### config.mk
export PLATFORM = ihp-sg13g2
export DESIGN_NAME = rx_word_assembler
export DESIGN_NICKNAME = d
export VERILOG_FILES = /design/src/rtl/rx_pkg.sv /design/src/rtl/rx_word_fifo.sv /design/src/rtl/rx_word_assembler.sv
export SDC_FILE = /design/constraint.sdc
export NUM_CORES = 1
export LEC_CHECK = 0
export BUFFER_PORTS_ARGS = -buffer_cell sg13g2_buf_2
export CAP_MARGIN = 40
export CELL_PAD_IN_SITES_DETAIL_PLACEMENT = 1
export CELL_PAD_IN_SITES_GLOBAL_PLACEMENT = 2
export CORE_ASPECT_RATIO = 2
export CORE_MARGIN = 30
export CORE_UTILIZATION = 40
export CTS_CLUSTER_SIZE = 5
export DETAILED_ROUTE_END_ITERATION = 16
export PLACE_DENSITY_LB_ADDON = 0.2
export SLEW_MARGIN = 25
export SYNTH_ARGS = -nofsm -noshare
export SYNTH_HDL_FRONTEND = slang
export SYNTH_SLANG_ARGS = --single-unit
### constraint.sdc
create_clock -name clk -period 1.7 [get_ports clk]
set_clock_uncertainty 0.1 [all_clocks]
set_input_delay 0.34 -clock clk [delete_from_list [all_inputs] [get_ports clk]]
set_output_delay 0.34 -clock clk [all_outputs]
set_load 0.01 [all_outputs]
### src/rtl/rx_pkg.sv
// Shared defaults, the default comma pattern and a constant clog2 for the RX word assembler.
package rx_pkg;

  localparam int MAX_IN_DEF = 2;
  localparam int WORD_W_DEF = 10;
  localparam int DEPTH_DEF  = 4;

  // LSB is the first bit on the wire.
  localparam logic [9:0] COMMA_DEF = 10'b0101111100;

  function automatic int clog2(input int value);
    int result;
    int rem;
    result = 0;
    rem    = value - 1;
    while (rem > 0) begin
      result = result + 1;
      rem    = rem >> 1;
    end
    return result;
  endfunction

endpackage

### src/rtl/rx_word_fifo.sv
// Word FIFO with free-running wrap-bit pointers; a write on a full FIFO lands when a pop happens in the same cycle.
module rx_word_fifo
  import rx_pkg::*;
#(
  parameter int WIDTH = WORD_W_DEF,
  parameter int DEPTH = DEPTH_DEF,
  localparam int AW   = clog2(DEPTH)
) (
  input  logic             clk,
  input  logic             aresetn,
  input  logic             wr_en,
  input  logic [WIDTH-1:0] wr_data,
  input  logic             rd_en,
  output logic [WIDTH-1:0] rd_data,
  output logic             full,
  output logic             empty
);

  logic [WIDTH-1:0] mem_q [DEPTH];
  logic [AW:0]      wr_ptr_q, wr_ptr_d;
  logic [AW:0]      rd_ptr_q, rd_ptr_d;
  logic             do_wr, do_rd;

  assign empty = (wr_ptr_q == rd_ptr_q);
  assign full  = (wr_ptr_q[AW] != rd_ptr_q[AW]) &&
                 (wr_ptr_q[AW-1:0] == rd_ptr_q[AW-1:0]);

  assign do_rd = rd_en && !empty;
  assign do_wr = wr_en && (!full || do_rd);

  assign wr_ptr_d = do_wr ? wr_ptr_q + 1'b1 : wr_ptr_q;
  assign rd_ptr_d = do_rd ? rd_ptr_q + 1'b1 : rd_ptr_q;

  assign rd_data = mem_q[rd_ptr_q[AW-1:0]];

  // NOTE: storage has no reset; the pointers alone decide which entries are valid.
  always_ff @(posedge clk) begin
    if (do_wr) begin
      mem_q[wr_ptr_q[AW-1:0]] <= wr_data;
    end
  end

  always_ff @(posedge clk or negedge aresetn) begin
    if (!aresetn) begin
      wr_ptr_q <= '0;
      rd_ptr_q <= '0;
    end else begin
      wr_ptr_q <= wr_ptr_d;
      rd_ptr_q <= rd_ptr_d;
    end
  end

endmodule

### src/rtl/rx_word_assembler.sv
// Packs 0..MAX_IN recovered bits per cycle into WORD_W-bit words and buffers them in a small FIFO.
// Define RX_WORD_ASSEMBLER_ALIGN_EN to enable comma search and alignment lock.
module rx_word_assembler
  import rx_pkg::*;
#(
  parameter int                MAX_IN = MAX_IN_DEF,
  parameter int                WORD_W = WORD_W_DEF,
  parameter int                DEPTH  = DEPTH_DEF,
  parameter logic [WORD_W-1:0] COMMA  = WORD_W'(COMMA_DEF),
  localparam int               CNT_W  = clog2(MAX_IN + 1)
) (
  input  logic              clk,
  input  logic              aresetn,
  input  logic [MAX_IN-1:0] in_bits,
  input  logic [CNT_W-1:0]  in_cnt,
  input  logic              realign,
  output logic [WORD_W-1:0] word_out,
  output logic              word_valid,
  input  logic              word_ready,
  output logic              align_locked,
  output logic              overflow
);

  localparam int FILL_W = clog2(WORD_W + 1);

  logic [FILL_W-1:0] fill_q, fill_d;
  logic [WORD_W-1:0] asm_q, asm_d;
  logic              ovf_q;
  logic [CNT_W-1:0]  cnt_eff;
  logic              wr_en;
  logic [WORD_W-1:0] wr_word;
  logic [WORD_W-1:0] rd_data;
  logic              fifo_full, fifo_empty;
  logic              pop;

`ifdef RX_WORD_ASSEMBLER_ALIGN_EN
  logic [WORD_W-1:0] hist_q, hist_d;
  logic [FILL_W-1:0] hcnt_q, hcnt_d;
  logic              lock_q, lock_d;
`endif

  // NOTE: blocking assignments are deliberate: each bit slot builds on the
  // fill/history left by the previous slot, and the defaults up front keep
  // every variable fully assigned so no latch is inferred.
  always_comb begin
    fill_d  = fill_q;
    asm_d   = asm_q;
    wr_en   = 1'b0;
    wr_word = '0;
`ifdef RX_WORD_ASSEMBLER_ALIGN_EN
    hist_d  = hist_q;
    hcnt_d  = hcnt_q;
    lock_d  = lock_q;
`endif
    cnt_eff = (in_cnt > CNT_W'(MAX_IN)) ? '0 : in_cnt;

    for (int i = 0; i < MAX_IN; i++) begin
      if (CNT_W'(i) < cnt_eff) begin
        asm_d[fill_d] = in_bits[i];
`ifdef RX_WORD_ASSEMBLER_ALIGN_EN
        // History holds the last WORD_W bits with the oldest in bit 0, matching COMMA's order.
        hist_d = {in_bits[i], hist_d[WORD_W-1:1]};
        if (hcnt_d != FILL_W'(WORD_W)) begin
          hcnt_d = hcnt_d + 1'b1;
        end
        if (!lock_d && (hcnt_d == FILL_W'(WORD_W)) && (hist_d == COMMA)) begin
          wr_en   = 1'b1;
          wr_word = hist_d;
          fill_d  = '0;
          lock_d  = 1'b1;
        end else
`endif
        if (fill_d == FILL_W'(WORD_W - 1)) begin
          fill_d = '0;
`ifdef RX_WORD_ASSEMBLER_ALIGN_EN
          if (lock_d) begin
            wr_en   = 1'b1;
            wr_word = asm_d;
          end
`else
          wr_en   = 1'b1;
          wr_word = asm_d;
`endif
        end else begin
          fill_d = fill_d + 1'b1;
        end
      end
    end

`ifdef RX_WORD_ASSEMBLER_ALIGN_EN
    if (realign) begin
      lock_d = 1'b0;
    end
`endif
  end

  assign pop = word_valid && word_ready;

  always_ff @(posedge clk or negedge aresetn) begin
    if (!aresetn) begin
      fill_q <= '0;
      asm_q  <= '0;
      ovf_q  <= 1'b0;
    end else begin
      fill_q <= fill_d;
      asm_q  <= asm_d;
      if (wr_en && fifo_full && !pop) begin
        ovf_q <= 1'b1;
      end
    end
  end

`ifdef RX_WORD_ASSEMBLER_ALIGN_EN
  always_ff @(posedge clk or negedge aresetn) begin
    if (!aresetn) begin
      hist_q <= '0;
      hcnt_q <= '0;
      lock_q <= 1'b0;
    end else begin
      hist_q <= hist_d;
      hcnt_q <= hcnt_d;
      lock_q <= lock_d;
    end
  end

  assign align_locked = lock_q;
`else
  // Boundary is fixed from reset, so realign has no effect.
  logic unused_realign;
  assign unused_realign = realign;
  assign align_locked   = 1'b1;
`endif

  rx_word_fifo #(
    .WIDTH (WORD_W),
    .DEPTH (DEPTH)
  ) u_fifo (
    .clk     (clk),
    .aresetn (aresetn),
    .wr_en   (wr_en),
    .wr_data (wr_word),
    .rd_en   (pop),
    .rd_data (rd_data),
    .full    (fifo_full),
    .empty   (fifo_empty)
  );

  assign word_valid = !fifo_empty;
  assign word_out   = fifo_empty ? '0 : rd_data;
  assign overflow   = ovf_q;

endmodule

==> run metrics, run 1 <==
Top Family by Delay on Critical Path buffers and inverters; Synth area leaders dfrbpq_1 49%, mux2_1 9.1%, mux4_1 6.3%; hold buffers post-CTS 0; clock transition at the registers of the reported paths 30 ps; final worst-path cycle share 94.12%; proportion of layout cells with a drive suffix above 1 ~14%; num rows 45; initial antenna violation count 0; CTS tree built; CP max FO 3; Post-Syn Area per Cell around 19 um2; Nets 422; Peak VDD IR 9.547 mV; setup TNS 0 ps; gr busiest metal Metal2; worst path required time 1260 ps; via count 2489; Tmin final 1600 ps; Cells after Synth 314; Die Area between 30000 and 40000 um2; Metal4 Use GR 0%; Cell Area, Synth 6013 um2; final setup vio count 0; dominant cell type by area after synthesis dfrbpq_1; Initial Utilization 40.91%; Final Worst Setup Slack 99.89 ps; Synth top area share 48.89%; Metal3 Usage GRT 6.229%; drt total wl 11870 um; Buffers & Inverters on Critical Path 3; IO Port Bufs 18; total track usage 5.069%; Layout area overhead 21.67%; GR Util Metal2 around 15%; Clk Latency, worst-skew pair just under 300 ps; CTS Sinks 60; Leakage 471.1 nW; antenna diode count 0; 1st-iter DRT viols 94; Relative slew margins roughly 87%; Slew Limit Fails 0; max-fanout violation count 1; sequential element share of the synthesized area 48.89%; crit path kind flip-flop to primary output; largest net degree at the start of global routing 17; CORE AREA 14700 um2; pre-CTS setup slack between 60 and 70 ps; I/O pin total 21; synth cell count leaders 60 x dfrbpq_1, 37 x nand2_1, 34 x o21ai_1, 30 x mux2_1, 16 x and2_1; drt wl/cell 28.54 um; Arr. time, crit path approximately 1200 ps; top-count cell post-synth dfrbpq_1; Final HPWL DP 9153 um; H-tree Lvls 4; TritonCTS buffer count 17; Unique masters post-synth 32; count of yosys warnings during synthesis 1; Max clock buf depth 2; Setup crit end kind primary output; CP max stage cell dfrbpq_1; CTS Root Cell buf_8; Die W approximately 150 um; Yosys reg bits 60; CP max stage delay ~200 ps; DR pass1 iterations 4; power per cell area between 700 and 800 nW/um2; CP Launch Type flip-flop; failing checks fanout limit; Routed Antenna Nets 0; Power Total 5.796 mW; DRC viols 0; worst path cell trace xor2_1 -> nand3b_1 -> buf_4 -> buf_1 -> and2_1 -> buf_2; Chip Height ~230 um; worst hold-check path type primary input to async pin; first-pass GRT wire length 18640 um; fmax 625.0 MHz; status finished with violations; worst-margin pin slew between 300 and 400 ps; number of global-route vias before repair 2641; n_taps 0; final core occ 49.78%; Avg Vias per Cell ~6.0; Most used DFF post-synth dfrbpq_1; final-report hold violation count 0; GRT overflow 0; final RePlAce weighted congestion 0.4888; max_cap viols 0
[state kept, by name, summed over array words and instances (netlist names)]
signal,flops
asm_q,9
fill_q,4
overflow,1
u_fifo.mem_q,40
u_fifo.rd_ptr_q,3
u_fifo.wr_ptr_q,3
[metal layers]
| layer | vias to the layer above | routed length [um] |
|---|---|---|
| Metal5 | - | 0 |
| Metal4 | 0 | 454 |
| Metal3 | 45 | 4112 |
| Metal1 | 1321 | - |
| Metal2 | 1123 | 7306 |
[final cells by class]
type                            instances  area (um2)
Inverter                                9       48.99
Clock buffer                           17       749.3
Timing Repair Buffer                   65       596.9
Fill cell                             971        7381
Sequential cell                        60        2943
Multi-Input combinational cell        220        2658
Clock inverter                          4       21.77
Tie cell                               41       297.6
[where the power goes]
group / total, mW / internal, mW / switching (mW)
clock: 1.93 / 1.41 / 0.522
combinational: 1.41 / 0.747 / 0.663
sequential: 2.45 / 2.28 / 0.175
[final timing paths]
path	from	endpoint	slack (ps)	cells past startpoint
min	aresetn	fill_q[1]$_DFF_PN0_	170	1
max	u_fifo.rd_ptr_q[2]$_DFFE_PN0P_	word_out[9]	100	6
min in group clk	word_ready	u_fifo.rd_ptr_q[0]$_DFFE_PN0P_	170	3
min reg2reg	overflow$_DFFE_PN0P_	overflow$_DFFE_PN0P_	180	1
max reg2reg	fill_q[0]$_DFF_PN0_	u_fifo.mem_q[0][3]$_DFFE_PP_	140	6
max in group asynchronous	aresetn	asm_q[3]$_DFF_PN0_	1000	2
[cells in the final DEF, fill, tap and decap left out, drive strengths merged]
master,Yosys,layout
nand2,39,39
buf,24,82
a21oi,7,7
mux2,30,30
nor4,4,4
nand2b,8,8
mux4,10,10
and2,16,16
xor2,2,2
dfrbpq,60,60
tiehi,1,41
a21o,4,4
a22oi,5,5
nand4,7,7
and3,2,2
nand3b,1,1
nor2b,8,8
a221oi,3,3
nor2,13,13
nand3,8,8
nor3,6,6
inv,9,13
xnor2,13,13
o21ai,34,34
[what timing repair did]
item,CTS,global route
gates cloned,0,0
resized for setup,2,3
pin swaps,1,2
setup buffers,1,1
setup endpoints to repair,11,11
[stage by stage]
stage | cell area [um2] | hold WS (ps) | std cells
4_1_cts | 7285 | 153.2 | 415
2_1_floorplan | 6303 | 162.0 | 354
6_report | 7316 | 165.7 | 416
3_5_place_dp | 6499 | 176.0 | 393
5_1_grt | 7316 | 144.4 | 416
3_3_place_gp | 6499 | 171.6 | 393
[kinds of logic (layout without fill, tap and decap cells)]
| family | after synthesis | after routing | synth area share (%) |
|---|---|---|---|
| simple gates | 112 | 112 | 16.54 |
| flops | 60 | 60 | 48.89 |
| compound gates | 53 | 53 | 8.657 |
| mux | 40 | 40 | 15.39 |
| buf+inv | 33 | 95 | 6.790 |
| xor+xnor | 15 | 15 | 3.621 |
| other cells | 1 | 41 | 0.1207 |
(Power assumes the default switching activity.)
==> inputs of run 2 (changes only) <==
- clock period: 1.7 -> 2 ns (I/O delays scaled with it)
==> run metrics, run 2 (synthesized netlist as in run 1, its figures left out) <==
number of global-route vias before repair 2598 (-1.6%); max reg flops 40 (unchanged); Metal2 WL 7173 um (-1.8%); proportion of layout cells with a drive suffix above 1 12.66% (-1.3 points); final worst-path cycle share 87.47%; Metal3 wire length 4034 um (-1.9%); fin area 7158 um2 (-2.2%); Setup crit end kind primary output; worst path required time 1500 ps (+240 ps); Final Worst Setup Slack 250.7 ps (+150.8 ps); Clk Latency, worst-skew pair 290 ps (about the same); via count 2416 (-2.9%); Power Total 4.850 mW (-16%); final RePlAce weighted congestion 0.4880 (-0.16%); final-report hold violation count 0 (unchanged); crit path kind flip-flop to primary output; DP Area 6356 um2 (-2.2%); IO Port Bufs 18 (unchanged); worst-margin pin slew 376.7 ps (+48.27 ps); filler cell count 965 (-0.62%); Nets 409 (-3.1%); CP max stage cell mux4_1; Routed Antenna Nets 0 (unchanged); DR pass1 iterations 4 (unchanged); drt total wl 11360 um (-4.3%); pre-CTS setup slack 157.5 ps (+91.11 ps); largest net degree at the start of global routing 17 (unchanged); hold buffers post-CTS 0 (unchanged); Crit. Startpoint u_fifo.rd_ptr_q[0]$_DFFE_PN0P_; CP max FO 7 (+4); Peak VDD IR 3.937 mV (-59%); max_cap viols 0 (unchanged); Arr. time, crit path 1250 ps (+90 ps); Tmin final 1749 ps; Cells after DPL 379 (-3.6%); I/O pin total 21 (unchanged); Slew Limit Fails 0 (unchanged); Metal4 wire length 149 um (-67%); antenna diode count 0 (unchanged); CTS Sinks 60 (unchanged); RR Startpoint fill_q[2]$_DFF_PN0_; Die Area 34240 um2 (unchanged); 1st-iter DRT viols 98 (+4.3%); DRC viols 0 (unchanged); CTS Root Cell buf_8; initial antenna violation count 0 (unchanged); first-pass GRT wire length 17870 um (-4.1%); Hold Crit Start overflow$_DFFE_PN0P_; clock transition at the registers of the reported paths 30 ps (about the same); fmax around 570 MHz; GRT overflow 0 (unchanged); Relative slew margins 84.98% (-1.9 points); n_taps 0 (unchanged); most frequent cells in the layout 60 x dfrbpq_1, 41 x tiehi, 37 x nand2_1; failing checks fanout limit; CP max stage delay 280 ps (+80 ps); CORE AREA 14700 um2 (unchanged); commonest non-fill, non-tap cell in the layout dfrbpq_1; Final HPWL DP 8927 um (-2.5%); max-fanout violation count 1 (unchanged); TritonCTS buffer count 17 (unchanged); Die W 146.7 um (unchanged); Initial Utilization 40.91% (unchanged); Avg Vias per Cell 5.995 (+0.20%); status finished with violations; CP Launch Type flip-flop; unrepaired setup endpoints after global routing false; power per cell area 677.6 nW/um2 (-14%); worst hold-check path type flip-flop to flip-flop; setup TNS 0 ps (unchanged); Layout area overhead 19.04%; post-route insts no fill 403 (-3.1%); final setup vio count 0 (unchanged); Max clock buf depth 2 (unchanged); most frequent CP cell buf_2; num rows 45 (unchanged); H-tree Lvls 4 (unchanged); Chip Height 233.4 um (unchanged); worst path cell trace buf_2 -> mux4_1 -> and2_1 -> buf_2; Leakage 482.0 nW (+2.3%); total track usage 4.805% (-0.26 points); drt wl/cell 28.19 um (-1.2%); CTS tree built
run 2: path summary, 6_finish.rpt:
kind / end / slack (ps) / cells past startpoint
worst max-delay path: word_out[6] / 250 / 4
worst min register to register: overflow$_DFFE_PN0P_ / 190 / 1
worst max register to register: u_fifo.mem_q[3][5]$_DFFE_PP_ / 310 / 6
min in group asynchronous: fill_q[1]$_DFF_PN0_ / 240 / 1
max in group asynchronous: asm_q[6]$_DFF_PN0_ / 1230 / 2
worst min-delay path: overflow$_DFFE_PN0P_ / 190 / 1
run 2: power breakdown:
part	switching, mW	internal [mW]
sequential	0.149	1.93
clock	0.443	1.20
combinational	0.537	0.590
run 2: per-layer routing:
layer   vias up  track usage (%)  part of all wire (%)
Metal1     1291                -                     -
Metal2     1089            13.76                    63
Metal3       34            6.321                    36
Metal4        2                0                   1.3
Metal5        -                0                 0.035
run 2: worst max-delay path, delay by kind of cell, from the launching register on:
kind          cells  cell delay, ps
simple gates      1              80
buf+inv           2             330
flops             1             260
mux               1             280
run 2: final cells by class:
cell class	count	area, um2	share of cell area [%]
inverter	9	48.99	0.6844
sequential	60	2939	41.06
tie	41	297.6	4.157
clock inverter	4	21.77	0.3042
timing repair buffer	52	442.7	6.185
multi-input combinational	220	2658	37.14
clock buffer	17	749.3	10.47
run 2: timing repair:
action,in CTS,in global routing
setup endpoints to repair,0,9
setup buffers,0,3
resized for setup,0,1
run 2: metrics by stage:
| stage | util (%) | hold slack [ps] |
|---|---|---|
| floorplan | - | 162.0 |
| global placement | 43.25 | 170.8 |
| detailed placement | 43.25 | 179.5 |
| CTS | 48.49 | 186.8 |
| global route | 48.70 | 191.1 |
| finish | 48.70 | 185.3 |
==> inputs of run 3 (changes only) <==
- BUFFER_PORTS_ARGS: -buffer_cell sg13g2_buf_2 -> -buffer_cell sg13g2_buf_4
==> run metrics, run 3 (synthesized netlist as in run 1, its figures left out) <==
status finished with violations; failing checks fanout limit; max reg flops 40 (unchanged); Hold Crit Start u_fifo.mem_q[2][4]$_DFFE_PP_; Power Total 4.864 mW (+0.29%); Setup crit end kind primary output; Crit. Startpoint u_fifo.rd_ptr_q[0]$_DFFE_PN0P_; Peak VDD IR 6.338 mV (+61%); CP max stage cell mux4_1; n_taps 0 (unchanged); CP max FO 7 (unchanged); max_cap viols 0 (unchanged); Routed Antenna Nets 0 (unchanged); Metal3 Usage GRT 5.963% (-0.36 points); Final HPWL DP 9100 um (+1.9%); via count 2411 (-0.21%); most frequent cells in the layout 60 x dfrbpq_1, 41 x tiehi, 37 x nand2_1; num rows 45 (unchanged); worst path cell trace buf_2 -> mux4_1 -> and2_1 -> buf_4; IO Port Bufs 18 (unchanged); Initial Utilization 40.91% (unchanged); DRC viols 0 (unchanged); Clk Latency, worst-skew pair 290 ps (about the same); TritonCTS buffer count 17 (unchanged); max-fanout violation count 1 (unchanged); final RePlAce weighted congestion 0.4877 (about the same); drt total wl 11610 um (+2.2%); final-report hold violation count 0 (unchanged); GR Util Metal2 14.63% (+0.87 points); power per cell area 670.1 nW/um2 (-1.1%); Die Area 34240 um2 (unchanged); total track usage 4.895% (+0.090 points); H-tree Lvls 4 (unchanged); hold buffers post-CTS 0 (unchanged); Relative slew margins 87.09% (+2.1 points); clock power share 34.0% (about the same); RR Startpoint fill_q[2]$_DFF_PN0_; DR pass1 iterations 4 (unchanged); largest net degree at the start of global routing 17 (unchanged); Die W 146.7 um (unchanged); worst-margin pin slew 323.7 ps (-53.00 ps); number of global-route vias before repair 2546 (-2.0%); drt wl/cell 28.66 um (+1.7%); worst path required time 1500 ps (about the same); Chip Height 233.4 um (unchanged); worst hold-check path type flip-flop to flip-flop; combinational share of power 23.2% (about the same); Layout area overhead 20.73%; Slew Limit Fails 0 (unchanged); 1st-iter DRT viols 114 (+16%); CTS Root Cell buf_8; final setup vio count 0 (unchanged); Tmin final 1749 ps (-0.5510 ps); Avg Vias per Cell 5.953 (-0.70%); unrepaired setup endpoints after global routing false; CORE AREA 14700 um2 (unchanged); Max clock buf depth 2 (unchanged); crit path kind flip-flop to primary output; Buffers & Inverters on Critical Path 2 (unchanged); CP Launch Type flip-flop; CTS Sinks 60 (unchanged); Hold WS 181.2 ps (-4.042 ps); first-pass GRT wire length 18110 um (+1.3%); sequential group share of total power 42.8% (about the same); Nets 411 (+0.49%); initial antenna violation count 0 (unchanged); clock transition at the registers of the reported paths 30 ps (about the same); CP max stage delay 290 ps (about the same); Metal4 Use GR 0% (unchanged); Leakage 477.4 nW (-0.94%); setup TNS 0 ps (unchanged); commonest non-fill, non-tap cell in the layout dfrbpq_1; gr busiest metal Metal2; NetSw 1.138 mW (+0.76%); GRT overflow 0 (unchanged); I/O pin total 21 (unchanged); Arr. time, crit path 1250 ps (about the same); fmax 571.8 MHz (about the same); internal power 3.726 mW (+0.15%); CTS tree built; Top Family by Delay on Critical Path buffers and inverters; antenna diode count 0 (unchanged); Switching Fraction 23.39% (+0.11 points); final core occ 49.40% (+0.69 points); final worst-path cycle share 87.44% (about the same); proportion of layout cells with a drive suffix above 1 11.85% (-0.80 points)
## run 3: cell count changes in the layout (fill, tap and decap cells not counted), sizes merged
| cell | change |
|---|---|
| buf | +2 |
## run 3: final timing paths
kind | end | slack, ps | depth (start not counted)
max in group asynchronous | asm_q[1]$_DFF_PN0_ | 1270 | 2
worst min register to register | u_fifo.mem_q[2][4]$_DFFE_PP_ | 180 | 2
worst max register to register | u_fifo.mem_q[2][1]$_DFFE_PP_ | 290 | 5
worst max-delay path | word_out[0] | 250 | 4
min in group asynchronous | fill_q[1]$_DFF_PN0_ | 210 | 1
worst min-delay path | u_fifo.mem_q[2][4]$_DFFE_PP_ | 180 | 2
## run 3: layout make-up
| type | instances | area [um2] |
|---|---|---|
| inverters | 9 | 48.99 |
| clock inverters | 4 | 21.77 |
| fillers | 961 | 7437 |
| repair buffers | 54 | 544.3 |
| flip-flops and latches | 60 | 2939 |
| multi-input cells | 220 | 2658 |
| tie cells | 41 | 297.6 |
| clock buffers | 17 | 749.3 |
## run 3: layer usage
layer | wire length [um] | part of all wire, % | vias to the layer above
Metal4 | 139 | 1.2 | 0
Metal3 | 3938 | 34 | 17
Metal5 | 0 | 0 | -
Metal1 | - | - | 1294
Metal2 | 7530 | 65 | 1100
## run 3: power by group through the flow
stage | clock network (mW) | logic [mW] | registers (mW)
after floorplan | 0 | 0.939 | 2.02
after global placement | 0 | 1.09 | 2.09
after detailed placement | 0 | 1.11 | 2.10
after CTS | 1.68 | 1.12 | 2.09
after global routing | 1.72 | 1.23 | 2.11
final | 1.65 | 1.13 | 2.08
## run 3: repair_timing
item / in CTS / in global routing
setup endpoints to repair: 0 / 7
gates resized for setup: 0 / 1
setup buffers: 0 / 3
## run 3: tightest hold or removal path: cells and delay by family (launching register included)
| kind | cells | cell delay (ps) |
|---|---|---|
| compound gates | 1 | 40 |
| simple gates | 1 | 40 |
| flops | 1 | 170 |
## run 3: per-stage QoR
stage | std cells | cell area [um2] | setup WS (ps)
2_1_floorplan | 354 | 6303 | 567.8
3_3_place_gp | 381 | 6457 | 186.3
3_5_place_dp | 381 | 6457 | 165.5
4_1_cts | 402 | 7229 | 22.60
5_1_grt | 405 | 7259 | 108.7
6_report | 405 | 7259 | 251.2
